[src/rtl/ex_stage_if.sv]
// ID/EX-to-EX/MEM bus of the MIPS execute stage: control, operands, forwarding and results.
interface ex_stage_if;
  logic        RegDst;
  logic        slide;
  logic        ALUSrc;
  logic        RegWrite;
  logic [2:0]  Aluop;
  logic [31:0] RegOut1;
  logic [31:0] RegOut2;
  logic [31:0] Extend;
  logic [4:0]  Rt;
  logic [4:0]  Rd;
  logic [5:0]  Funct;
  logic [1:0]  fwd_a;
  logic [1:0]  fwd_b;
  logic [31:0] exmem_result;
  logic [31:0] memwb_result;
  logic [31:0] alu_result;
  logic [31:0] store_data;
  logic [4:0]  write_reg;
  logic        reg_write_out;
  logic        md_stall;
  logic        md_busy;
  logic        ovf;

  modport master (
    output RegDst, slide, ALUSrc, RegWrite, Aluop, RegOut1, RegOut2, Extend,
           Rt, Rd, Funct, fwd_a, fwd_b, exmem_result, memwb_result,
    input  alu_result, store_data, write_reg, reg_write_out, md_stall, md_busy, ovf
  );

  modport slave (
    input  RegDst, slide, ALUSrc, RegWrite, Aluop, RegOut1, RegOut2, Extend,
           Rt, Rd, Funct, fwd_a, fwd_b, exmem_result, memwb_result,
    output alu_result, store_data, write_reg, reg_write_out, md_stall, md_busy, ovf
  );
endinterface

[src/rtl/ex_stage.sv]
// MIPS execute stage: forwarding, ALU/shifter, iterative mult/div with HI/LO and stall.
// Optional macro OVERFLOW_TRAP_EN enables signed-overflow detection on add/sub (ovf output).
module ex_stage #(
  parameter int MD_BITS = 1
) (
  input logic     clk,
  input logic     rst,
  ex_stage_if.slave bus
);
  localparam int         N    = 32 / MD_BITS;
  localparam logic [4:0] LAST = 5'(N - 1);

  typedef enum logic {IDLE, RUN} md_state_t;

  md_state_t   state_reg;
  logic [4:0]  count_reg;
  logic [31:0] hi_reg;
  logic [31:0] lo_reg;
  logic [63:0] prod_reg;
  logic [31:0] shift_reg;
  logic [31:0] rem_reg;
  logic [31:0] opnd_reg;
  logic        is_div_reg;
  logic        neg_q_reg;
  logic        neg_r_reg;
  logic        div_zero_reg;

  logic [31:0] op_a;
  logic [31:0] fwd_b_val;
  logic [31:0] op_b;
  logic [31:0] sum;
  logic [31:0] diff;
  logic [4:0]  shamt;
  logic [31:0] result;
  logic        is_rtype;
  logic        md_op;
  logic        is_muldiv;
  logic        md_issue;
  logic        signed_op;
  logic        sign_a;
  logic        sign_b;
  logic [31:0] mag_a;
  logic [31:0] mag_b;
  logic        ovf_int;

  always_comb begin
    case (bus.fwd_a)
      2'b01:   op_a = bus.exmem_result;
      2'b10:   op_a = bus.memwb_result;
      default: op_a = bus.RegOut1;
    endcase
    case (bus.fwd_b)
      2'b01:   fwd_b_val = bus.exmem_result;
      2'b10:   fwd_b_val = bus.memwb_result;
      default: fwd_b_val = bus.RegOut2;
    endcase
  end

  assign op_b  = bus.ALUSrc ? bus.Extend : fwd_b_val;
  assign sum   = op_a + op_b;
  assign diff  = op_a - op_b;
  assign shamt = bus.slide ? bus.Extend[10:6] : op_a[4:0];

  assign is_rtype  = (bus.Aluop == 3'b010);
  assign is_muldiv = is_rtype && (bus.Funct inside {6'h18, 6'h19, 6'h1A, 6'h1B});
  assign md_op     = is_rtype && (bus.Funct inside {6'h18, 6'h19, 6'h1A, 6'h1B,
                                                    6'h10, 6'h11, 6'h12, 6'h13});
  assign bus.md_busy  = (state_reg == RUN);
  assign bus.md_stall = bus.md_busy & md_op;
  assign md_issue     = is_muldiv && (state_reg == IDLE);

  // Odd Funct codes (multu/divu) are the unsigned variants.
  assign signed_op = ~bus.Funct[0];
  assign sign_a    = signed_op & op_a[31];
  assign sign_b    = signed_op & op_b[31];
  assign mag_a     = sign_a ? (32'd0 - op_a) : op_a;
  assign mag_b     = sign_b ? (32'd0 - op_b) : op_b;

  always_comb begin
    result = 32'd0;
    case (bus.Aluop)
      3'b000: result = sum;
      3'b001: result = diff;
      3'b010: begin
        case (bus.Funct)
          6'h20, 6'h21: result = sum;
          6'h22, 6'h23: result = diff;
          6'h24:        result = op_a & op_b;
          6'h25:        result = op_a | op_b;
          6'h26:        result = op_a ^ op_b;
          6'h27:        result = ~(op_a | op_b);
          6'h2A:        result = {31'd0, $signed(op_a) < $signed(op_b)};
          6'h2B:        result = {31'd0, op_a < op_b};
          6'h00:        result = op_b << shamt;
          6'h02:        result = op_b >> shamt;
          6'h03:        result = $signed(op_b) >>> shamt;
          6'h10:        result = hi_reg;
          6'h12:        result = lo_reg;
          default:      result = 32'd0;
        endcase
      end
      3'b011:  result = op_a & {16'h0000, bus.Extend[15:0]};
      3'b100:  result = op_a | {16'h0000, bus.Extend[15:0]};
      3'b101:  result = {31'd0, $signed(op_a) < $signed(op_b)};
      3'b110:  result = {bus.Extend[15:0], 16'h0000};
      default: result = 32'd0;
    endcase
  end

`ifdef OVERFLOW_TRAP_EN
  logic add_chk;
  logic sub_chk;
  always_comb begin
    add_chk = (bus.Aluop == 3'b000) || (is_rtype && bus.Funct == 6'h20);
    sub_chk = (bus.Aluop == 3'b001) || (is_rtype && bus.Funct == 6'h22);
  end
  assign ovf_int = (add_chk && (op_a[31] == op_b[31]) && (sum[31]  != op_a[31])) ||
                   (sub_chk && (op_a[31] != op_b[31]) && (diff[31] != op_a[31]));
`else
  assign ovf_int = 1'b0;
`endif

  assign bus.ovf           = ovf_int;
  assign bus.alu_result    = result;
  assign bus.store_data    = fwd_b_val;
  assign bus.write_reg     = bus.RegDst ? bus.Rd : bus.Rt;
  assign bus.reg_write_out = bus.RegWrite & ~bus.md_stall & ~ovf_int;

  // Unrolled per-cycle datapath: MD_BITS shift-add (mult, MSB first) or restoring-divide steps.
  logic [63:0] p_st [0:MD_BITS];
  logic [31:0] s_st [0:MD_BITS];
  logic [31:0] r_st [0:MD_BITS];

  assign p_st[0] = prod_reg;
  assign s_st[0] = shift_reg;
  assign r_st[0] = rem_reg;

  generate
    for (genvar gi = 0; gi < MD_BITS; gi++) begin : g_step
      logic [32:0] trial;
      logic        ge;
      assign trial = {r_st[gi], s_st[gi][31]} - {1'b0, opnd_reg};
      assign ge    = ~trial[32];
      assign p_st[gi+1] = {p_st[gi][62:0], 1'b0} +
                          (s_st[gi][31] ? {32'd0, opnd_reg} : 64'd0);
      assign s_st[gi+1] = {s_st[gi][30:0], is_div_reg & ge};
      assign r_st[gi+1] = ge ? trial[31:0] : {r_st[gi][30:0], s_st[gi][31]};
    end
  endgenerate

  logic [63:0] prod_final;
  logic [31:0] quo_final;
  logic [31:0] rem_final;

  assign prod_final = neg_q_reg ? (64'd0 - p_st[MD_BITS]) : p_st[MD_BITS];
  assign quo_final  = div_zero_reg ? 32'hFFFF_FFFF :
                      (neg_q_reg ? (32'd0 - s_st[MD_BITS]) : s_st[MD_BITS]);
  assign rem_final  = neg_r_reg ? (32'd0 - r_st[MD_BITS]) : r_st[MD_BITS];

  always_ff @(posedge clk) begin
    if (rst) begin
      state_reg    <= IDLE;
      count_reg    <= 5'd0;
      hi_reg       <= 32'd0;
      lo_reg       <= 32'd0;
      prod_reg     <= 64'd0;
      shift_reg    <= 32'd0;
      rem_reg      <= 32'd0;
      opnd_reg     <= 32'd0;
      is_div_reg   <= 1'b0;
      neg_q_reg    <= 1'b0;
      neg_r_reg    <= 1'b0;
      div_zero_reg <= 1'b0;
    end else begin
      case (state_reg)
        IDLE: begin
          if (md_issue) begin
            state_reg    <= RUN;
            count_reg    <= 5'd0;
            prod_reg     <= 64'd0;
            rem_reg      <= 32'd0;
            shift_reg    <= mag_a;
            opnd_reg     <= mag_b;
            is_div_reg   <= bus.Funct[1];
            neg_q_reg    <= sign_a ^ sign_b;
            neg_r_reg    <= sign_a;
            div_zero_reg <= (op_b == 32'd0);
          end else if (is_rtype && bus.Funct == 6'h11) begin
            hi_reg <= op_a;
          end else if (is_rtype && bus.Funct == 6'h13) begin
            lo_reg <= op_a;
          end
        end
        RUN: begin
          prod_reg  <= p_st[MD_BITS];
          shift_reg <= s_st[MD_BITS];
          rem_reg   <= r_st[MD_BITS];
          count_reg <= count_reg + 5'd1;
          if (count_reg == LAST) begin
            state_reg <= IDLE;
            count_reg <= 5'd0;
            if (is_div_reg) begin
              hi_reg <= rem_final;
              lo_reg <= quo_final;
            end else begin
              hi_reg <= prod_final[63:32];
              lo_reg <= prod_final[31:0];
            end
          end
        end
        default: state_reg <= IDLE;
      endcase
    end
  end
endmodule
[src/flat_wrapper.sv]
// flat-port wrapper written by rule: the top's interface ports become plain ports
module ex_stage_flat 
#(
  parameter int MD_BITS = 1
)
  (clk, rst, bus_RegDst, bus_slide, bus_ALUSrc, bus_RegWrite, bus_Aluop, bus_RegOut1, bus_RegOut2, bus_Extend, bus_Rt, bus_Rd, bus_Funct, bus_fwd_a, bus_fwd_b, bus_exmem_result, bus_memwb_result, bus_alu_result, bus_store_data, bus_write_reg, bus_reg_write_out, bus_md_stall, bus_md_busy, bus_ovf);
  ex_stage_if bus_i ();
  input logic clk;
  input logic rst;
  input wire logic [$bits(bus_i.RegDst)-1:0] bus_RegDst;
  input wire logic [$bits(bus_i.slide)-1:0] bus_slide;
  input wire logic [$bits(bus_i.ALUSrc)-1:0] bus_ALUSrc;
  input wire logic [$bits(bus_i.RegWrite)-1:0] bus_RegWrite;
  input wire logic [$bits(bus_i.Aluop)-1:0] bus_Aluop;
  input wire logic [$bits(bus_i.RegOut1)-1:0] bus_RegOut1;
  input wire logic [$bits(bus_i.RegOut2)-1:0] bus_RegOut2;
  input wire logic [$bits(bus_i.Extend)-1:0] bus_Extend;
  input wire logic [$bits(bus_i.Rt)-1:0] bus_Rt;
  input wire logic [$bits(bus_i.Rd)-1:0] bus_Rd;
  input wire logic [$bits(bus_i.Funct)-1:0] bus_Funct;
  input wire logic [$bits(bus_i.fwd_a)-1:0] bus_fwd_a;
  input wire logic [$bits(bus_i.fwd_b)-1:0] bus_fwd_b;
  input wire logic [$bits(bus_i.exmem_result)-1:0] bus_exmem_result;
  input wire logic [$bits(bus_i.memwb_result)-1:0] bus_memwb_result;
  output wire logic [$bits(bus_i.alu_result)-1:0] bus_alu_result;
  output wire logic [$bits(bus_i.store_data)-1:0] bus_store_data;
  output wire logic [$bits(bus_i.write_reg)-1:0] bus_write_reg;
  output wire logic [$bits(bus_i.reg_write_out)-1:0] bus_reg_write_out;
  output wire logic [$bits(bus_i.md_stall)-1:0] bus_md_stall;
  output wire logic [$bits(bus_i.md_busy)-1:0] bus_md_busy;
  output wire logic [$bits(bus_i.ovf)-1:0] bus_ovf;
  assign bus_i.RegDst = bus_RegDst;
  assign bus_i.slide = bus_slide;
  assign bus_i.ALUSrc = bus_ALUSrc;
  assign bus_i.RegWrite = bus_RegWrite;
  assign bus_i.Aluop = bus_Aluop;
  assign bus_i.RegOut1 = bus_RegOut1;
  assign bus_i.RegOut2 = bus_RegOut2;
  assign bus_i.Extend = bus_Extend;
  assign bus_i.Rt = bus_Rt;
  assign bus_i.Rd = bus_Rd;
  assign bus_i.Funct = bus_Funct;
  assign bus_i.fwd_a = bus_fwd_a;
  assign bus_i.fwd_b = bus_fwd_b;
  assign bus_i.exmem_result = bus_exmem_result;
  assign bus_i.memwb_result = bus_memwb_result;
  assign bus_alu_result = bus_i.alu_result;
  assign bus_store_data = bus_i.store_data;
  assign bus_write_reg = bus_i.write_reg;
  assign bus_reg_write_out = bus_i.reg_write_out;
  assign bus_md_stall = bus_i.md_stall;
  assign bus_md_busy = bus_i.md_busy;
  assign bus_ovf = bus_i.ovf;
  ex_stage #(.MD_BITS(MD_BITS)) u_core (.clk(clk), .rst(rst), .bus(bus_i));
endmodule
[config.mk]
export PLATFORM = ihp-sg13g2
export DESIGN_NAME = ex_stage_flat
export DESIGN_NICKNAME = d
export VERILOG_FILES = /design/src/rtl/ex_stage_if.sv /design/src/rtl/ex_stage.sv /design/src/flat_wrapper.sv
export SDC_FILE = /design/constraint.sdc
export NUM_CORES = 2
export LEC_CHECK = 0
export BUFFER_PORTS_ARGS = -buffer_cell sg13g2_buf_2
export CAP_MARGIN = 15
export CORE_ASPECT_RATIO = 1.2
export CORE_MARGIN = 20
export CORE_UTILIZATION = 50
export CTS_CLUSTER_SIZE = 7
export DETAILED_ROUTE_END_ITERATION = 10
export GPL_ROUTABILITY_DRIVEN = 0
export GPL_TIMING_DRIVEN = 0
export MAX_ROUTING_LAYER = Metal4
export PLACE_DENSITY = 0.75
export SETUP_SLACK_MARGIN = 0.4
export SLEW_MARGIN = 5
export SYNTH_ARGS = -nofsm -noshare
export SYNTH_HDL_FRONTEND = slang
export SYNTH_SLANG_ARGS = --single-unit
export TNS_END_PERCENT = 1
[constraint.sdc]
create_clock -name clk -period 6.3 [get_ports clk]
set_clock_uncertainty 0.2 [all_clocks]
set_input_delay 1.575 -clock clk [delete_from_list [all_inputs] [get_ports clk]]
set_output_delay 1.575 -clock clk [all_outputs]
set_load 0.02 [all_outputs]
==> Yosys cells after proc, flatten, opt, wreduce, memory -nomap -nowiden <==
Cells that the tools add are included.
{ "op_classes": {"add_sub_neg": 10, "n_lt_le_gt_ge": 2, "eq_ne": 37, "n_shift": 3, "mux": 38, "bitwise": 16, "reduce_logical": 15} }
{ "ops": {"columns": ["operator", "n"], "rows": [
  ["32-bit 2-to-1 mux", 19],
  ["32-bit case mux with 13 select lines", 1],
  ["32-bit case mux with 2 select lines", 6],
  ["32-bit case mux with 7 select lines", 1],
  ["1-bit by 32-bit subtractor with 32-bit output, first input constant", 4],
  ["63-bit case mux with 2 select lines", 1],
  ["64-bit by 32-bit adder with 64-bit output", 1],
  ["32-bit < comparator", 2],
  ["64-bit 2-to-1 mux", 1],
  ["1-bit by 64-bit subtractor with 64-bit output, first input constant", 1],
  ["63-bit 2-to-1 mux", 1],
  ["6-bit equality test, second input constant", 10],
  ["6-bit by 5-bit equality test with 1-bit output, second input constant", 8],
  ["33-bit by 32-bit subtractor with 33-bit output", 1],
  ["32-bit adder", 1],
  ["32-bit by 16-bit bitwise AND with 32-bit output", 1],
  ["32-bit bitwise AND", 1],
  ["32-bit zero test", 1],
  ["32-bit NOT", 1],
  ["32-bit by 16-bit bitwise OR with 32-bit output", 1],
  ["32-bit bitwise OR", 1],
  ["32-bit by 5-bit << shifter with 32-bit output", 1],
  ["32-bit by 5-bit >> shifter with 32-bit output", 1],
  ["32-bit by 5-bit >>> shifter with 32-bit output", 1],
  ["28 further kinds", 54]
]} }
{ "totals": {"ff_bits": 233, "input_bits": 189, "elab_cells": 133} }

==> Depth between registers and ports, before layout <==
{ "depth": {"depth_word": 9, "depth_mapped": 29} }

==> Least setup slack after synthesis <==
OpenSTA, ideal clock, no wires.
{ "synth_path": {"kind": "input -> output", "from": "in bus_fwd_b[0]", "to": "out bus_alu_result[29]", "arrival_ns": 4.433, "required_time_ns": 4.525, "slack_ns": 0.092, "path_stages": 25, "n_path_buf": 7, "cell_sequence": "buf_8 > buf_16 > mux2_1 > mux2_1 > buf_1 > a21o_1 > buf_2 > a221oi_1 > o21ai_1 > a221oi_1 > and3_1 > o21ai_1 > buf_2 > a221oi_1 > buf_4 > nor3_1 > nor4_1 > a21oi_2 > o21ai_1 > a22oi_1 > buf_2 > a221oi_1 > nor2_1 > xor2_1 > o21ai_1"} }
{ "synth_between": {"word_cells_on_any_way": 15, "cone_classes": "add/sub: 2; eq/ne: 2; shift: 3; mux: 4; bitwise: 4"} }
{ "synth_lines": {"columns": ["item", "line_no", "rtl"], "rows": [
  ["from (decl)", "flat_wrapper.sv:22", "input wire logic [$bits(bus_i.fwd_b)-1:0] bus_fwd_b;"],
  ["2-bit equality test or 2-bit by 1-bit equality test with 1-bit output (tied branches)", "ex_stage.sv:52", "case (bus.fwd_b)"],
  ["32-bit case mux with 2 select lines (*)", "ex_stage.sv:52", null],
  ["named net bus_store_data[5]", "flat_wrapper.sv:26", "output wire logic [$bits(bus_i.store_data)-1:0] bus_store_data;"],
  ["32-bit 2-to-1 mux (*)", "ex_stage.sv:59", "assign op_b = bus.ALUSrc ? bus.Extend : fwd_b_val;"],
  ["32-bit subtractor (tied with other cells)", "ex_stage.sv:61", "assign diff = op_a - op_b;"],
  ["32-bit case mux with 13 select lines", "ex_stage.sv:85", "case (bus.Funct)"],
  ["32-bit case mux with 7 select lines (*)", "ex_stage.sv:81", "case (bus.Aluop)"],
  ["to (decl)", "flat_wrapper.sv:25", "output wire logic [$bits(bus_i.alu_result)-1:0] bus_alu_result;"]
]} }
The timed path passes the listed nets; every way through them passes the cells marked *.

==> Worst setup path in the final report <==
{ "layout_path": {"from": "in bus_fwd_a[1]", "to": "out bus_alu_result[19]"} }
{ "layout_between": {"elab_chain_cells": 6, "word_cells_on_any_way": 17, "cone_classes": "add/sub: 2; eq/ne: 2; shift: 3; mux: 4; bitwise: 6"} }
{ "layout_rtl": {"columns": ["item", "line_no", "rtl"], "rows": [
  ["from (decl)", "flat_wrapper.sv:21", "input wire logic [$bits(bus_i.fwd_a)-1:0] bus_fwd_a;"],
  ["2-bit equality test or 2-bit by 1-bit equality test with 1-bit output (tied branches)", "ex_stage.sv:47", "case (bus.fwd_a)"],
  ["32-bit case mux with 2 select lines (*)", "ex_stage.sv:47", null],
  ["branches (longest 3 deep; another with 32-bit subtractor)", null, null],
  ["32-bit case mux with 7 select lines (*)", "ex_stage.sv:81", null]
]} }
Every way passes the cells marked *.

==> impl_results.md <==
- Die extent in x: 362 microns
- Nets: 6690
- FF-to-FF path depth: 32
- Antenna Nets Post-Route: 0
- Hold WS: 98.0 ps
- FF-to-FF End: u_core.hi_reg[9]
- Critical path class: in -> out
- Final Max Slew Viols: 0
- Htree depth: 3
- Synth Cell Area: 62400 sq um
- WL per Instance: 41.6 microns
- GRT Overall Usage: 30.0%
- Synth Register Bits: 233
- 1st-iter DRT viols: 7877
- HP Start: u_core.hi_reg[6]
- Ys Warns: 1
- GR Overflow Total: 0
- Placed cells: 6371
- Ant diodes: 0
- CTS tree: built
- Worst EP arrival: 5250 ps
- Placed cell area: 69200 sq um
- Max-fanout violation count: 0
- Final Cell Area: 73800 sq um
- DR vias: 49200
- Worst Hold Depth: 2
- PwrDens: 76.7 nW/um^2
- CTS Buffer Depth: 3
- Die area: 155000 sq um
- Max reg flops: 63
- Failing checks: design-rule violations, negative setup slack
- Clock sink total: 233
- Min Tclk post-route: 7020 ps
- Initial antenna violation count: 0
- Number of global-route vias before repair: 42600
- Worst r2r src: u_core.shift_reg[31]
- CP Launch Type: input pin
- Die Y-Extent: 427 microns
- Vias per cell: 7.57
- Final Non-Filler Cells: 6506
- Core Util, Final: 60.0%
- Hold Vio Cnt, Final: 0
- Setup violators final: 32
- Max frequency: 142 MHz
- Area of the multi-input gates: 43900 sq um
- Mapped Avg Cell Area: 11.3 sq um
- Clock Latency Late Sink: 310 ps
- Port-buffer cells: 244
- Worst EP required: 4530 ps
- Hold Path Class: reg -> reg
- Sequential share of the synthesized area: 18.3%
- Lkg Pwr: 3430 nW
- CTS Buf Count: 43
- DRC Markers: 3
- N_taps: 0
- Fill count: 7148
- Total Wirelength: 270000 microns
- Global-route wire length before repair: 370000 microns
- Crit Path Max Fanout: 8
- Root Driver: buf_16
- Top_reg_cell synth: dfrbpq_1
- Layout cell share with drive strength beyond 1: 12.0%
- Post-Synthesis Cells: 5512
- Max VDD drop: 5.34 mV
- Worst-path clk slew: 20 ps
- Reg area: 11400 sq um
- RSZ-0062 raised after global routing: yes
- Setup WS post-layout: -725 ps
- Hold Path Sink: u_core.hi_reg[6]
- Measured slew at the worst slew-check pin: 1040 ps
- Status: finished with violations
- Internal reg-to-reg setup slack: 560 ps
- Max Cap Viol: 0
- Placeable Area: 123000 sq um
- Largest net degree at the start of global routing: 9
- Crit end category: output pin
- Starting density of the core: 50.7%
- First-pass DRT Iterations: 11
- Post-synth cell types: 42
- Area Overhead vs Synth: 18.3%
- Core Rows: 101
- Final period util: 112%
- Max_slew headroom: 58.5%
- DP HPWL: 218000 microns
- IO Count: 262
==> metrics by stage <==
| stage | setup slack (ps) | TNS (ps) | total power [W] |
|---|---|---|---|
| floorplan | 241 | 0 | 0.00308 |
| global placement | -776 | -11850 | 0.00361 |
| detailed placement | -1920 | -57800 | 0.00370 |
| CTS | -361 | -5590 | 0.00549 |
| global route | -754 | -16520 | 0.00576 |
| finish | -725 | -15170 | 0.00566 |
==> worst max path at each step <==
stage,depth (start not counted),slack (ps),to,start
after global routing,33,-750,bus_alu_result[0],bus_fwd_b[0]
after floorplan,24,240,bus_alu_result[29],bus_fwd_a[1]
final,26,-720,bus_alu_result[19],bus_fwd_a[1]
after detailed placement,30,-1920,bus_alu_result[15],bus_fwd_b[0]
after CTS,28,-360,bus_alu_result[31],bus_ALUSrc
after global placement,23,-780,bus_alu_result[31],bus_fwd_b[0]
==> power by group <==
| group | switching (W) | internal [W] |
|---|---|---|
| logic | 0.00126 | 0.000684 |
| registers | 0.000000839 | 0.00201 |
| clock network | 0.000556 | 0.00115 |
| total | 0.00181 | 0.00384 |
==> layout make-up <==
cell class              instances  share of cell area [%]
tie cells                     234                    2.30
multi-input cells            4370                    59.6
inverters                     151                    1.13
clock buffers                  50                    3.07
plain buffers                 756                    9.37
flip-flops and latches        233                    15.5
repair buffers                712                    9.10
==> logic make-up (layout without fill, tap and decap cells) <==
family                 Yosys count  after routing  synth area share [%]
AO/OA/AOI/OAI                 1622           1622                  25.9
XOR/XNOR                       419            419                  9.75
buffers and inverters          907           1669                  11.7
flip-flops                     233            233                  18.3
multiplexers                   189            189                  5.53
other                            2            234                0.0233
AND/OR/NAND/NOR               2140           2140                  28.7
==> Yosys cell counts (15+ instances only) <==
| cell | n | share of area, % |
|---|---|---|
| xnor2_1 | 304 | 7.1 |
| nor2b_1 | 92 | 1.3 |
| nand2b_1 | 145 | 2.1 |
| nor3_1 | 143 | 2.1 |
| or4_1 | 15 | 0.35 |
| xor2_1 | 115 | 2.7 |
| nand4_1 | 55 | 0.96 |
| o21ai_1 | 648 | 9.4 |
| nand3_1 | 152 | 2.2 |
| nor2_1 | 669 | 7.8 |
| buf_4 | 46 | 1.1 |
| and2_1 | 93 | 1.4 |
| or2_1 | 55 | 0.80 |
| buf_8 | 20 | 0.76 |
| and3_1 | 24 | 0.49 |
| or3_1 | 24 | 0.49 |
| nand2_1 | 572 | 6.7 |
| inv_1 | 148 | 1.3 |
| mux2_1 | 188 | 5.5 |
| a22oi_1 | 195 | 3.4 |
| a21oi_1 | 543 | 7.9 |
| a221oi_1 | 134 | 3.1 |
| a21o_1 | 93 | 1.9 |
| dfrbpq_1 | 233 | 18 |
| nor4_1 | 45 | 0.79 |
| buf_2 | 122 | 1.8 |
| buf_1 | 565 | 6.6 |
==> cell usage in the layout, fill, tap and decap left out, types with 112 or more instances in the layout <==
cell        n
buf_4     112
nand3_1   152
nor3_1    139
nand2b_1  145
inv_1     144
buf_1     847
a22oi_1   195
o21ai_1   648
xor2_1    115
nand2_1   560
tiehi     233
mux2_1    187
nor2_1    657
a21oi_1   512
xnor2_1   304
dfrbpq_1  233
a221oi_1  134
buf_2     443
==> per-layer routing <==
metal | vias up | wire, microns | global-route usage [%]
Metal3 | 6182 | 111000 | 32.0
Metal1 | 20700 | - | -
Metal4 | 0 | 62800 | 7.81
Metal5 | - | 0 | -
Metal2 | 22400 | 96600 | 49.9
==> critical path: stages <==
cell     delay, ps
buf_16          60
mux2_1         130
mux2_1         120
buf_8           90
buf_2          110
buf_4          170
a21o_1         140
buf_2          130
buf_1          130
buf_4          140
buf_2          120
buf_4          140
buf_2          130
buf_4          160
o21ai_1        100
o21ai_1        170
mux2_1         160
nand2_1         60
o21ai_1        150
a21oi_1        190
o21ai_1        390
a22oi_1        130
nor2_1          80
a21oi_1         40
o21ai_1        180
buf_2          200
==> timing repair <==
item	4_1_cts	5_1_grt
resized for setup	348	31
setup buffers	62	23
setup endpoints to repair	74	43
hold buffers	0	0
pin swaps	94	52
Power figures use the tool's default switching activity.
